===== src/rtl/square_pair_tx_if.sv =====
// Start/data request and serial pair outputs of the square generator.
// master drives the operand side; slave is the generator itself.
interface square_pair_tx_if;
    logic        i_Start;
    logic [7:0]  i_Data;
    logic        o_Busy;
    logic [1:0]  o_Pair;
    logic        o_Valid;
    logic        o_Done;
    logic [15:0] o_Square;

    modport master (
        output i_Start, i_Data,
        input  o_Busy, o_Pair, o_Valid, o_Done, o_Square
    );

    modport slave (
        input  i_Start, i_Data,
        output o_Busy, o_Pair, o_Valid, o_Done, o_Square
    );
endinterface


===== src/rtl/square_pair_tx.sv =====
// Squares an 8-bit operand by shift-add and streams the square MSB-first as 2-bit pairs.
// Start to o_Done is 9 + 8*P cycles; no backpressure, i_Start is ignored outside IDLE.
module square_pair_tx #(
    parameter int P_PAIR_PERIOD = 2
) (
    input  logic           i_clk,
    input  logic           i_Reset,
    square_pair_tx_if.slave bus
);

    typedef enum logic [1:0] {IDLE, MULT, SEND, DONE} state_t;

    localparam logic [3:0] PER_LAST = 4'(P_PAIR_PERIOD - 1);

    state_t      state, state_nxt;
    logic [7:0]  mcand, mcand_nxt;
    logic [7:0]  mplier, mplier_nxt;
    logic [15:0] acc, acc_nxt;
    logic [15:0] partial;
    logic [15:0] square, square_nxt;
    logic [2:0]  step, step_nxt;
    logic [2:0]  k, k_nxt;
    logic [3:0]  per_cnt, per_cnt_nxt;
    logic        busy, busy_nxt;
    logic        valid, valid_nxt;
    logic        done, done_nxt;
    logic [1:0]  pair, pair_nxt;

    assign partial = mplier[step] ? (16'(mcand) << step) : 16'h0000;

    always_comb begin
        state_nxt   = state;
        mcand_nxt   = mcand;
        mplier_nxt  = mplier;
        acc_nxt     = acc;
        square_nxt  = square;
        step_nxt    = step;
        k_nxt       = k;
        per_cnt_nxt = per_cnt;
        busy_nxt    = busy;
        pair_nxt    = pair;
        valid_nxt   = 1'b0;
        done_nxt    = 1'b0;

        case (state)
            IDLE: begin
                busy_nxt = 1'b0;
                pair_nxt = 2'b00;
                if (bus.i_Start) begin
                    mcand_nxt  = bus.i_Data;
                    mplier_nxt = bus.i_Data;
                    acc_nxt    = 16'h0000;
                    step_nxt   = 3'd0;
                    busy_nxt   = 1'b1;
                    state_nxt  = MULT;
                end
            end
            MULT: begin
                acc_nxt = acc + partial;
                if (step == 3'd7) begin
                    // First pair is launched together with the finished square.
                    square_nxt  = acc + partial;
                    k_nxt       = 3'd7;
                    per_cnt_nxt = 4'd0;
                    valid_nxt   = 1'b1;
                    pair_nxt    = square_nxt[15:14];
                    state_nxt   = SEND;
                end else begin
                    step_nxt = step + 3'd1;
                end
            end
            SEND: begin
                if (per_cnt == PER_LAST) begin
                    per_cnt_nxt = 4'd0;
                    if (k == 3'd0) begin
                        busy_nxt  = 1'b0;
                        done_nxt  = 1'b1;
                        pair_nxt  = 2'b00;
                        state_nxt = DONE;
                    end else begin
                        k_nxt     = k - 3'd1;
                        valid_nxt = 1'b1;
                        pair_nxt  = square[{k_nxt, 1'b0} +: 2];
                    end
                end else begin
                    per_cnt_nxt = per_cnt + 4'd1;
                end
            end
            DONE: begin
                state_nxt = IDLE;
            end
            default: begin
                state_nxt = IDLE;
            end
        endcase
    end

    always_ff @(posedge i_clk) begin
        if (i_Reset) begin
            state   <= IDLE;
            mcand   <= 8'h00;
            mplier  <= 8'h00;
            acc     <= 16'h0000;
            square  <= 16'h0000;
            step    <= 3'd0;
            k       <= 3'd0;
            per_cnt <= 4'd0;
            busy    <= 1'b0;
            valid   <= 1'b0;
            done    <= 1'b0;
            pair    <= 2'b00;
        end else begin
            state   <= state_nxt;
            mcand   <= mcand_nxt;
            mplier  <= mplier_nxt;
            acc     <= acc_nxt;
            square  <= square_nxt;
            step    <= step_nxt;
            k       <= k_nxt;
            per_cnt <= per_cnt_nxt;
            busy    <= busy_nxt;
            valid   <= valid_nxt;
            done    <= done_nxt;
            pair    <= pair_nxt;
        end
    end

    assign bus.o_Busy   = busy;
    assign bus.o_Pair   = pair;
    assign bus.o_Valid  = valid;
    assign bus.o_Done   = done;
    assign bus.o_Square = square;

endmodule


===== src/flat_wrapper.sv =====
// flat-port wrapper written by rule: the top's interface ports become plain ports
module square_pair_tx_flat 
#(
    parameter int P_PAIR_PERIOD = 2
)
  (i_clk, i_Reset, bus_i_Start, bus_i_Data, bus_o_Busy, bus_o_Pair, bus_o_Valid, bus_o_Done, bus_o_Square);
  square_pair_tx_if bus_i ();
  input  logic i_clk;
  input  logic i_Reset;
  input wire logic [$bits(bus_i.i_Start)-1:0] bus_i_Start;
  input wire logic [$bits(bus_i.i_Data)-1:0] bus_i_Data;
  output wire logic [$bits(bus_i.o_Busy)-1:0] bus_o_Busy;
  output wire logic [$bits(bus_i.o_Pair)-1:0] bus_o_Pair;
  output wire logic [$bits(bus_i.o_Valid)-1:0] bus_o_Valid;
  output wire logic [$bits(bus_i.o_Done)-1:0] bus_o_Done;
  output wire logic [$bits(bus_i.o_Square)-1:0] bus_o_Square;
  assign bus_i.i_Start = bus_i_Start;
  assign bus_i.i_Data = bus_i_Data;
  assign bus_o_Busy = bus_i.o_Busy;
  assign bus_o_Pair = bus_i.o_Pair;
  assign bus_o_Valid = bus_i.o_Valid;
  assign bus_o_Done = bus_i.o_Done;
  assign bus_o_Square = bus_i.o_Square;
  square_pair_tx #(.P_PAIR_PERIOD(P_PAIR_PERIOD)) u_core (.i_clk(i_clk), .i_Reset(i_Reset), .bus(bus_i));
endmodule

===== config.mk =====
export PLATFORM = asap7
export DESIGN_NAME = square_pair_tx_flat
export DESIGN_NICKNAME = d
export VERILOG_FILES = /design/src/rtl/square_pair_tx_if.sv /design/src/rtl/square_pair_tx.sv /design/src/flat_wrapper.sv
export SDC_FILE = /design/constraint.sdc
export NUM_CORES = 1
export LEC_CHECK = 0
export BUFFER_PORTS_ARGS = -buffer_cell BUFx2_ASAP7_75t_R
export CAP_MARGIN = 15
export CORE_MARGIN = 1.5
export CORE_UTILIZATION = 55
export CORNER = BC
export CTS_CLUSTER_SIZE = 30
export DETAILED_ROUTE_END_ITERATION = 8
export GPL_TIMING_DRIVEN = 0
export PLACE_DENSITY = 0.78
export SYNTH_ARGS = -nofsm -noshare
export SYNTH_HDL_FRONTEND = slang
export SYNTH_SLANG_ARGS = --single-unit
export TNS_END_PERCENT = 10

===== constraint.sdc =====
# times in ps, capacitances in fF
create_clock -name i_clk -period 557 [get_ports i_clk]
set_input_delay 27.85 -clock i_clk [delete_from_list [all_inputs] [get_ports i_clk]]
set_output_delay 27.85 -clock i_clk [all_outputs]
set_load 2 [all_outputs]

==> results of run 1 <==
[metrics by stage]
stage / utilization [%] / worst slack, ps / instance area (um^2)
2_1_floorplan: - / 244.8 / 65.06
3_3_place_gp: 60.89 / 228.9 / 69.59
3_5_place_dp: 60.89 / 225.4 / 69.59
4_1_cts: 63.50 / 229.2 / 72.58
5_1_grt: 63.57 / 216.6 / 72.65
6_report: 63.57 / 224.6 / 72.65
[cell families after synthesis]
group | synth area share [%]
AND/OR/NAND/NOR | 28.53
flip-flops | 25.55
buffers and inverters | 7.934
XOR/XNOR | 5.715
adder cells (fa/ha/maj) | 1.927
AO/OA/AOI/OAI | 30.35
[cells in the final DEF (no fill, tap or decap), drive strengths merged, types with 13 or more instances in the layout]
cell type	count
AND3	21
OR2	13
INV	58
OR3	36
AOI21	13
AO21	32
AND2	39
BUF	79
OA21	29
XNOR2	20
DFFHQN	57
NOR2	43
OA211	21
NAND2	33
[timing repair]
| action | in CTS | in global routing |
|---|---|---|
| endpoints found under the hold margin | 3 | 1 |
| hold buffers | 3 | 1 |
| endpoints found under the setup margin | 0 | 0 |
[sequential cells by signal, indices dropped and copies added (netlist names)]
signal,cells
u_core.acc,16
u_core.bus.o_Square,16
u_core.k,3
u_core.mcand,8
u_core.bus.o_Valid,1
u_core.state,2
u_core.bus.o_Busy,1
u_core.bus.o_Done,1
u_core.step,3
u_core.bus.o_Pair,2
u_core.per_cnt,4
[final timing paths]
kind | endpoint | slack [ps]
worst min register to register | u_core.per_cnt[2]$_SDFFE_PP0P_ | 49
worst max register to register | u_core.acc[12]$_SDFFE_PP0P_ | 225
worst min-delay path | u_core.mcand[5]$_SDFFE_PP0P_ | 11
worst max-delay path | u_core.acc[12]$_SDFFE_PP0P_ | 225
[routing by layer]
layer  GRT usage, %  part of all wire, %  up-vias
M7                0                    0        -
M6                0                    0        0
M5            2.504                  2.4        0
M4            2.093                  8.7       44
M3            18.58                   51      279
M2            20.09                   37     2749
M1                -                    -     1963
[power by group through the flow]
stage / clock network [uW] / registers [uW] / logic (uW)
4_1_cts: 197 / 162 / 68.1
6_report: 197 / 162 / 68.6
3_3_place_gp: 0 / 168 / 66.7
2_1_floorplan: 0 / 167 / 58.7
5_1_grt: 203 / 162 / 71.1
3_5_place_dp: 0 / 168 / 67.4
[area by class of cell]
cell class                 instances  share of cell area (%)
clock buffer                      16                   3.813
buffer                            28                   3.552
timing repair buffer              35                   3.512
tap                               78                   3.131
multi-input combinational        390                   59.56
inverter                          58                   3.552
sequential                        57                   22.88
[critical path, stage by stage (launching register included)]
cell	delay, ps
DFFHQNx1	40
BUFx6f	18
INVx2	18
OR5x1	35
BUFx2	19
FAx1	18
INVx1	15
MAJx2	24
AOI21x1	13
AO31x2	22
AOI221x1	31
OA211x2	36
AND3x1	16
OR3x1	20
==> results.md, run 1 <==
- Die height: 13.88 um
- Post-CTS Setup Inserts: 0
- Port buffer count: 31
- Reg2reg path depth: 13
- Synthesized flop and latch total: 57
- Final nets: 591
- Inst Count DP: 642
- Post-DRT Antenna Nets: 0
- DR iter-0 viols: approximately 130
- Int Pwr: 321.8 uW
- Clock group share of total power: roughly 46%
- Area delta synth->final: 11.68%
- CP Max Fanout: 10
- Post-Syn Instances: 533
- GRT Util Overall: just under 9%
- Hold Path Cell Cnt: 3
- Data required time of the critical path: 603 ps
- Maximum vdd drop: 3.492 mV
- Max frequency: 3008 MHz
- Largest net degree at the start of global routing: 11
- Final Cycle Share: approximately three fifths
- Site Rows: 39
- Area contributors post-synth: DFFHQNx1 26%, NOR2x1 5.6%, AND2x2 5.2%
- Leakage: 0.04974 uW
- Register area share after synthesis: roughly a quarter
- Clock buffer depth: 2
- Hold Crit Start: bus_i_Data[5]
- Routed WL: 1410 um
- Final hold slack: around 11 ps
- Count leader, synth: DFFHQNx1
- Clk_skew: 3.306 ps
- Synthesized Nets: 545
- First-pass GRT wire length: 2249 um
- Fillers: between 600 and 700
- Final Hold Vio Count: 0
- # clock sinks: 57
- Power density over the cells: 5892 mW/mm^2
- Mapped cell area: ~65 um^2
- Logic pwr share: ~16%
- M4 Wirelength: 123 um
- Ys flop type: DFFHQNx1
- CP Class: reg2reg
- Number of library cell types mapped by synthesis: between 40 and 50
- Syn_area_per_cell: about 0.12 um^2
- Cell taking the most area after synthesis: DFFHQNx1
- Crit end category: register
- Routed wire per std cell: 2.130 um
- Max H-tree Level: 3
- CTS root buf: BUFx4
- Min-delay worst type: in2reg
- Wire length on M3: 725 um
- First-pass DRT Iterations: 4
- Fin crit period: between 300 and 400 ps
- Vias in the first global route: 4608
- Share of layout cells above drive strength 1: 40.75%
- Clk Latency, worst-skew pair: 48 ps
- Setup TNS: 0 ps
- Placed wire-length estimate: 1080 um
- Worst-path clk slew: 16 ps
- CTS buffer count: 9
- Most frequent cells after synthesis: 57 x DFFHQNx1, 56 x INVx1, 42 x NOR2x1
- Vias: between 5000 and 6000
- Synth Warn #: 1
- RSZ-0062 raised after global routing: false
- CORE AREA: 114.3 um^2
- Final Setup Violations: 0
- CP Launch Type: register
- Sequential cell area: about 17 um^2
- TritonCTS clock tree: built
- Status: complete, no violations
- Slew Viols, Final: 0
- Sw frac: 24.82%
- Die width: roughly 14 um
- Switching pwr: 106.3 uW
- # resized after CTS: 0
- Non-filler cells, final: 662
- # DRC: 0
- Worst path arrival time: roughly 380 ps
- Worst Max-Slew Pin Slew: 68.84 ps
- Top cell type's share of synthesized area: around 26%
- Starting density of the core: a little under three fifths
- WL M2: 526 um
- Worst r2r src: u_core.step[0]$_SDFFE_PP0P_
- Drt via density: 7.606
- Origin of the worst setup path: u_core.step[0]$_SDFFE_PP0P_
- Die Area: 192.5 um^2
- Top Ports: 32
- Ys async rst share: 0%
- Max-cap violation count: 0
- Rel. slew slack: 78.49%
- Ant diodes: 0
- Total power: 428.1 uW
- Multi-input logic area: 43.27 um^2
- GR Overflow Total: 0
- GP Congestion: 0.5436
- Reg power frac: approximately 38%
Note: power is estimated with default switching activity, not from simulation.
==> run 2, diff against run 1 <==
==> constraint.sdc (replaced) <==
# times in ps, capacitances in fF
create_clock -name i_clk -period 310 [get_ports i_clk]
set_input_delay 15.5 -clock i_clk [delete_from_list [all_inputs] [get_ports i_clk]]
set_output_delay 15.5 -clock i_clk [all_outputs]
set_load 2 [all_outputs]
==> run 2 against run 1 <==
Critical endpoint is now u_core.bus.o_Square[14]$_SDFFE_PP0P_. Non-clock buffer count up 19. Final cell count up 2.6%. Via count up 2.1%. Final area up 1.8%.
==> results.md, run 2 (same netlist as run 1, synthesis figures left out) <==
- Setup TNS: 0 ps (unchanged)
- Clock buffer depth: 2 (unchanged)
- First-pass GRT wire length: 2237 um (was 2249 um)
- Status: complete, no violations (unchanged)
- Final nets: 610 (was 591)
- Vias: 5139 (was 5035)
- Final Setup Violations: 0 (unchanged)
- Post-DRT Antenna Nets: 0 (unchanged)
- M4 usage in global routing: 2.175% (was 2.093%)
- Min-delay worst type: in2reg (unchanged)
- Share of layout cells above drive strength 1: 43.76% (was 40.75%)
- Fin crit period: 305.7 ps (was 332.4 ps)
- Clk_skew: 2.958 ps (was 3.306 ps)
- CTS buffer count: 9 (unchanged)
- Final Cycle Share: 98.61% (was 59.68%)
- M2 Use GR: 20.16% (was 20.09%)
- Data required time of the critical path: 356 ps (was 603 ps)
- Largest net degree at the start of global routing: 11 (unchanged)
- GRT Util Overall: 8.928% (was 8.926%)
- # DRC: 0 (unchanged)
- Site Rows: 39 (unchanged)
- Maximum vdd drop: 4.676 mV (was 3.492 mV)
- CP Launch Type: register (unchanged)
- Routed WL: 1450 um (was 1410 um)
- Hold Crit Start: i_Reset (was bus_i_Data[5])
- Crit end category: register (unchanged)
- Die height: 13.88 um (unchanged)
- Ant diodes: 0 (unchanged)
- Max H-tree Level: 3 (unchanged)
- Worst-path clk slew: 15 ps (was 16 ps)
- Top Ports: 32 (unchanged)
- Worst Max-Slew Pin Slew: 67.37 ps (was 68.84 ps)
- Placed wire-length estimate: 1084 um (was 1080 um)
- Hold Path Cell Cnt: 3 (unchanged)
- GP Congestion: 0.5431 (was 0.5436)
- Util after Layout: 64.73% (was 63.57%)
- CP Class: reg2reg (unchanged)
- Max-cap violation count: 0 (unchanged)
- Slew Viols, Final: 0 (unchanged)
- Commonest non-fill, non-tap cells in the layout: 57 x BUFx2, 57 x DFFHQNx1, 56 x INVx1 (was 57 x DFFHQNx1, 56 x INVx1, 55 x BUFx2)
- # clock sinks: 57 (unchanged)
- Worst R2R End: u_core.bus.o_Square[14]$_SDFFE_PP0P_ (was u_core.acc[12]$_SDFFE_PP0P_)
- Worst path arrival time: 351 ps (was 378 ps)
- TritonCTS clock tree: built (unchanged)
- Fillers: 615 (was 634)
- Worst r2r src: u_core.step[0]$_SDFFE_PP0P_ (unchanged)
- M3 Use GR: 18.57% (was 18.58%)
- Vias in the first global route: 4570 (was 4608)
- Reg2reg path depth: 12 (was 13)
- Rel. slew slack: 78.95% (was 78.49%)
- Clk Latency, worst-skew pair: 47 ps (was 48 ps)
- Top Usage Layer GRT: M2 (unchanged)
- Die width: 13.88 um (unchanged)
- Leakage: 0.05166 uW (was 0.04974 uW)
- GR Overflow Total: 0 (unchanged)
- Power density over the cells: 9635 mW/mm^2 (was 5892 mW/mm^2)
- CORE AREA: 114.3 um^2 (unchanged)
- Reg2Reg Setup Slack: 4 ps (was 225 ps)
- DR iter-0 viols: 86 (was 134)
- Final Hold Vio Count: 0 (unchanged)
- First-pass DRT Iterations: 4 (unchanged)
- Max frequency: 3271 MHz (was 3008 MHz)
- CP Max Fanout: 4 (was 10)
- Area delta synth->final: 13.72% (was 11.68%)
- Hold Path End: u_core.k[0]$_SDFFE_PP0P_ (was u_core.mcand[5]$_SDFFE_PP0P_)
- CTS root buf: BUFx4 (unchanged)
- Starting density of the core: 56.92% (unchanged)
- Drt via density: 7.568 (was 7.606)
- Die Area: 192.5 um^2 (unchanged)
- Routed wire per std cell: 2.135 um (was 2.130 um)
- Port buffer count: 31 (unchanged)
==> run 2: layer usage <==
layer	wire length, um	share of wire (%)	up-vias
M6	0	0	0
M1	-	-	2000
M2	545	38	2803
M7	0	0	-
M5	31	2.1	0
M4	128	8.8	38
M3	745	51	298
==> run 2: repair_timing <==
item | 4_1_cts | 5_1_grt
hold buffers | 7 | 1
setup buffers | 7 | 9
setup endpoints to repair | 10 | 13
gates cloned | 0 | 1
pin swaps | 4 | 16
gates resized for setup | 5 | 9
endpoints found under the hold margin | 4 | 1
==> run 2: worst max-delay path, cell delays in order (launching register included) <==
cell	delay (ps)
DFFHQNx1	41
BUFx3	17
BUFx2	17
OA211x2	28
AO221x2	32
BUFx3	16
AOI22x1	16
XNOR2x2	32
OR4x1	28
OR2x2	23
OA21x2	20
AND3x1	12
OR3x1	20
==> run 2: where the power goes <==
| group | leakage, uW | switching (uW) | total [uW] | internal [uW] |
|---|---|---|---|---|
| clock network | 0.00187 | 109 | 289 | 181 |
| registers | 0.00936 | 7.24 | 292 | 285 |
| logic | 0.0404 | 70.1 | 132 | 61.7 |
==> run 2: final cells by class <==
class,count,area [um^2],share of cell area (%)
buffer,26,2.508,3.390
timing repair buffer,56,4.316,5.834
multi-input combinational,390,43.48,58.77
sequential,57,16.62,22.47
inverter,58,2.654,3.587
clock buffer,14,2.129,2.877
tap,78,2.274,3.074
==> run 2: worst max path at each step <==
stage	endpoint	slack [ps]	startpoint	cells past startpoint
3_5_place_dp	u_core.acc[12]$_SDFFE_PP0P_	-17	u_core.step[0]$_SDFFE_PP0P_	13
6_report	u_core.bus.o_Square[14]$_SDFFE_PP0P_	4	u_core.step[0]$_SDFFE_PP0P_	12
4_1_cts	u_core.acc[14]$_SDFFE_PP0P_	0.7	u_core.step[2]$_SDFFE_PP0P_	12
2_1_floorplan	u_core.acc[12]$_SDFFE_PP0P_	0.8	u_core.step[1]$_SDFFE_PP0P_	13
5_1_grt	u_core.bus.o_Square[14]$_SDFFE_PP0P_	-2	u_core.step[0]$_SDFFE_PP0P_	12
3_3_place_gp	u_core.acc[12]$_SDFFE_PP0P_	-14	u_core.step[2]$_SDFFE_PP0P_	12
==> run 2: metrics by stage <==
stage	power, uW	hold slack [ps]	std cells	setup WS (ps)	area, um^2
2_1_floorplan	405.9	26.58	533	0.7657	65.07
3_3_place_gp	421.1	37.90	642	-13.96	69.60
3_5_place_dp	422.5	38.09	642	-17.37	69.60
4_1_cts	708.7	0.1236	670	0.6721	72.97
5_1_grt	727.9	1.506	679	-2.309	73.98
6_report	712.8	3.084	679	4.318	73.98
==> run 3, diff against run 2 <==
--- a/config.mk
+++ b/config.mk
@@ -8,12 +8,12 @@
 export BUFFER_PORTS_ARGS = -buffer_cell BUFx2_ASAP7_75t_R
 export CAP_MARGIN = 15
 export CORE_MARGIN = 1.5
-export CORE_UTILIZATION = 55
+export CORE_UTILIZATION = 52
 export CORNER = BC
 export CTS_CLUSTER_SIZE = 30
 export DETAILED_ROUTE_END_ITERATION = 8
 export GPL_TIMING_DRIVEN = 0
-export PLACE_DENSITY = 0.78
+export PLACE_DENSITY = 0.75
 export SYNTH_ARGS = -nofsm -noshare
 export SYNTH_HDL_FRONTEND = slang
 export SYNTH_SLANG_ARGS = --single-unit
==> run 3 against run 2 <==
Clock power is 20% higher. Combinational power hardly changed. Non-clock buffer count is 1 higher. Final area is 1.3% higher. Hold slack worse by 0.68 ps. Count of clock-buffer cells in the layout stayed put. Sequential power hardly changed. Flip-flop and latch count stayed put. Register-to-register slack hardly changed. Highest routed layer unchanged.
==> results.md, run 3 (same netlist as run 1, synthesis figures left out) <==
- Post-DRT Antenna Nets: 0 (unchanged)
- CP Class: reg2reg (unchanged)
- Worst path arrival time: 346 ps (was 351 ps)
- Die Area: 201.2 um^2 (was 192.5 um^2)
- GP Congestion: 0.5426 (was 0.5431)
- Drt via density: 7.482 (was 7.568)
- Commonest non-fill, non-tap cell in the layout: DFFHQNx1
- Clk Latency, worst-skew pair: 47 ps (about the same)
- # clock sinks: 57 (unchanged)
- CP Max Fanout: 10 (was 4)
- Area delta synth->final: 15.19% (was 13.72%)
- Max H-tree Level: 3 (unchanged)
- Leakage: 0.05244 uW (was 0.05166 uW)
- GRT Util Overall: 8.780% (was 8.928%)
- Routed wire per std cell: 2.107 um (was 2.135 um)
- Largest net degree at the start of global routing: 12 (was 11)
- Crit end category: register (unchanged)
- # DRC: 0 (unchanged)
- Inst Count DP: 644 (was 642)
- Maximum vdd drop: 5.453 mV (was 4.676 mV)
- Power density over the cells: 10250 mW/mm^2 (was 9635 mW/mm^2)
- Worst setup margin: 3.465 ps (was 4.318 ps)
- Worst-path clk slew: 18 ps (was 15 ps)
- Multi-input logic area: 43.49 um^2 (was 43.48 um^2)
- First-pass DRT Iterations: 4 (unchanged)
- CTS buffer count: 9 (unchanged)
- Port buffer count: 31 (unchanged)
- Final nets: 611 (was 610)
- Share of layout cells above drive strength 1: 43.54% (was 43.76%)
- TritonCTS clock tree: built (unchanged)
- Final Hold Vio Count: 0 (unchanged)
- First-pass GRT wire length: 2247 um (was 2237 um)
- Worst Max-Slew Pin Slew: 68.08 ps (was 67.37 ps)
- Final hold slack: 2.405 ps (was 3.084 ps)
- Die height: 14.19 um (was 13.88 um)
- Worst slack, placed: -18.95 ps (was -17.37 ps)
- Fillers: 633 (was 615)
- Top Ports: 32 (unchanged)
- Clock buffer depth: 2 (unchanged)
- Ant diodes: 0 (unchanged)
- Status: complete, no violations (unchanged)
- Total power: 768.5 uW (was 712.8 uW)
- Die width: 14.19 um (was 13.88 um)
- Non-filler cells, final: 684 (was 679)
- Fin crit period: 306.5 ps (was 305.7 ps)
- Util after Layout: 62.38% (was 64.73%)
- DR iter-0 viols: 78 (was 86)
- RSZ-0062 raised after global routing: true
- CTS root buf: BUFx4 (unchanged)
- Data required time of the critical path: 349 ps (was 356 ps)
- Vias in the first global route: 4675 (was 4570)
- Final Setup Violations: 0 (unchanged)
- Placed wire-length estimate: 1090 um (was 1084 um)
- Final Cycle Share: 98.88% (was 98.61%)
- Clk_skew: 2.834 ps (was 2.958 ps)
- Slew Viols, Final: 0 (unchanged)
- Routed WL: 1441 um (was 1450 um)
- Reg2Reg Setup Slack: 3 ps (was 4 ps)
- Rel. slew slack: 78.73% (was 78.95%)
- Max frequency: 3262 MHz (was 3271 MHz)
- CORE AREA: 120.1 um^2 (was 114.3 um^2)
- Min-delay worst type: in2reg (unchanged)
- Vias: 5118 (was 5139)
- Starting density of the core: 54.15% (was 56.92%)
- Max-cap violation count: 0 (unchanged)
- Site Rows: 40 (was 39)
- CP Launch Type: register (unchanged)
- Sequential cell area: 16.62 um^2 (unchanged)
- Commonest non-fill, non-tap cells in the layout: 57 x DFFHQNx1, 56 x INVx1, 56 x BUFx2 (was 57 x BUFx2, 57 x DFFHQNx1, 56 x INVx1)
- GR Overflow Total: 0 (unchanged)
-- run 3: cell types whose count changed in the layout (fill, tap and decap cells not counted), sizes merged --
cell,before,now
BUF,96,97
CKINVDC,0,1
INV,58,59
-- run 3: final cells by class --
class                      instances  area share (%)
timing repair buffer              57           5.973
multi-input combinational        390           58.03
clock buffer                      14           3.327
tap                               80           3.113
inverter                          58           3.521
clock inverter                     2          0.5253
buffer                            26           3.327
sequential                        57           22.18
-- run 3: metal layers --
metal	track usage [%]	routed length [um]	up-vias
M2	19.88	547	2796
M4	1.795	119	34
M7	0	0	-
M1	-	-	2004
M6	0	0	0
M3	18.23	736	284
M5	2.621	38	0
-- run 3: worst max-delay path: stages, from the launching register on --
cell	delay, ps
DFFHQNx1	41
BUFx6f	18
BUFx12f	16
AND2x2	15
AO211x2	21
AO221x2	31
MAJx2	23
AO221x2	27
NOR3x1	12
OA221x2	29
OA211x2	26
NAND2x2	13
AO32x1	20
-- run 3: repair_timing --
item	4_1_cts	5_1_grt
setup buffers	6	12
hold buffers	8	0
pin swaps	3	17
endpoints found under the setup margin	12	14
hold endpoints to repair	4	0
resized for setup	6	4
-- run 3: path summary, 6_finish.rpt --
kind                                   from                              to  cells after the start
max             u_core.step[1]$_SDFFE_PP0P_     u_core.acc[15]$_SDFFE_PP0P_                     12
min                                 i_Reset        u_core.k[0]$_SDFFE_PP0P_                      3
max reg2reg     u_core.step[1]$_SDFFE_PP0P_     u_core.acc[15]$_SDFFE_PP0P_                     12
min reg2reg  u_core.bus.o_Busy$_SDFFE_PP0P_  u_core.bus.o_Busy$_SDFFE_PP0P_                      2
-- run 3: stage by stage --
step           TNS (ps)  cell area [um^2]
2_1_floorplan         0             65.07
3_3_place_gp     -66.71             69.66
3_5_place_dp     -107.1             69.66
4_1_cts               0             73.77
5_1_grt          -10.26             74.94
6_report              0             74.94
-- run 3: power breakdown --
group	internal [uW]	switching (uW)
combinational	60.2	69.4
clock	224	124
sequential	284	7.21
total	568	200
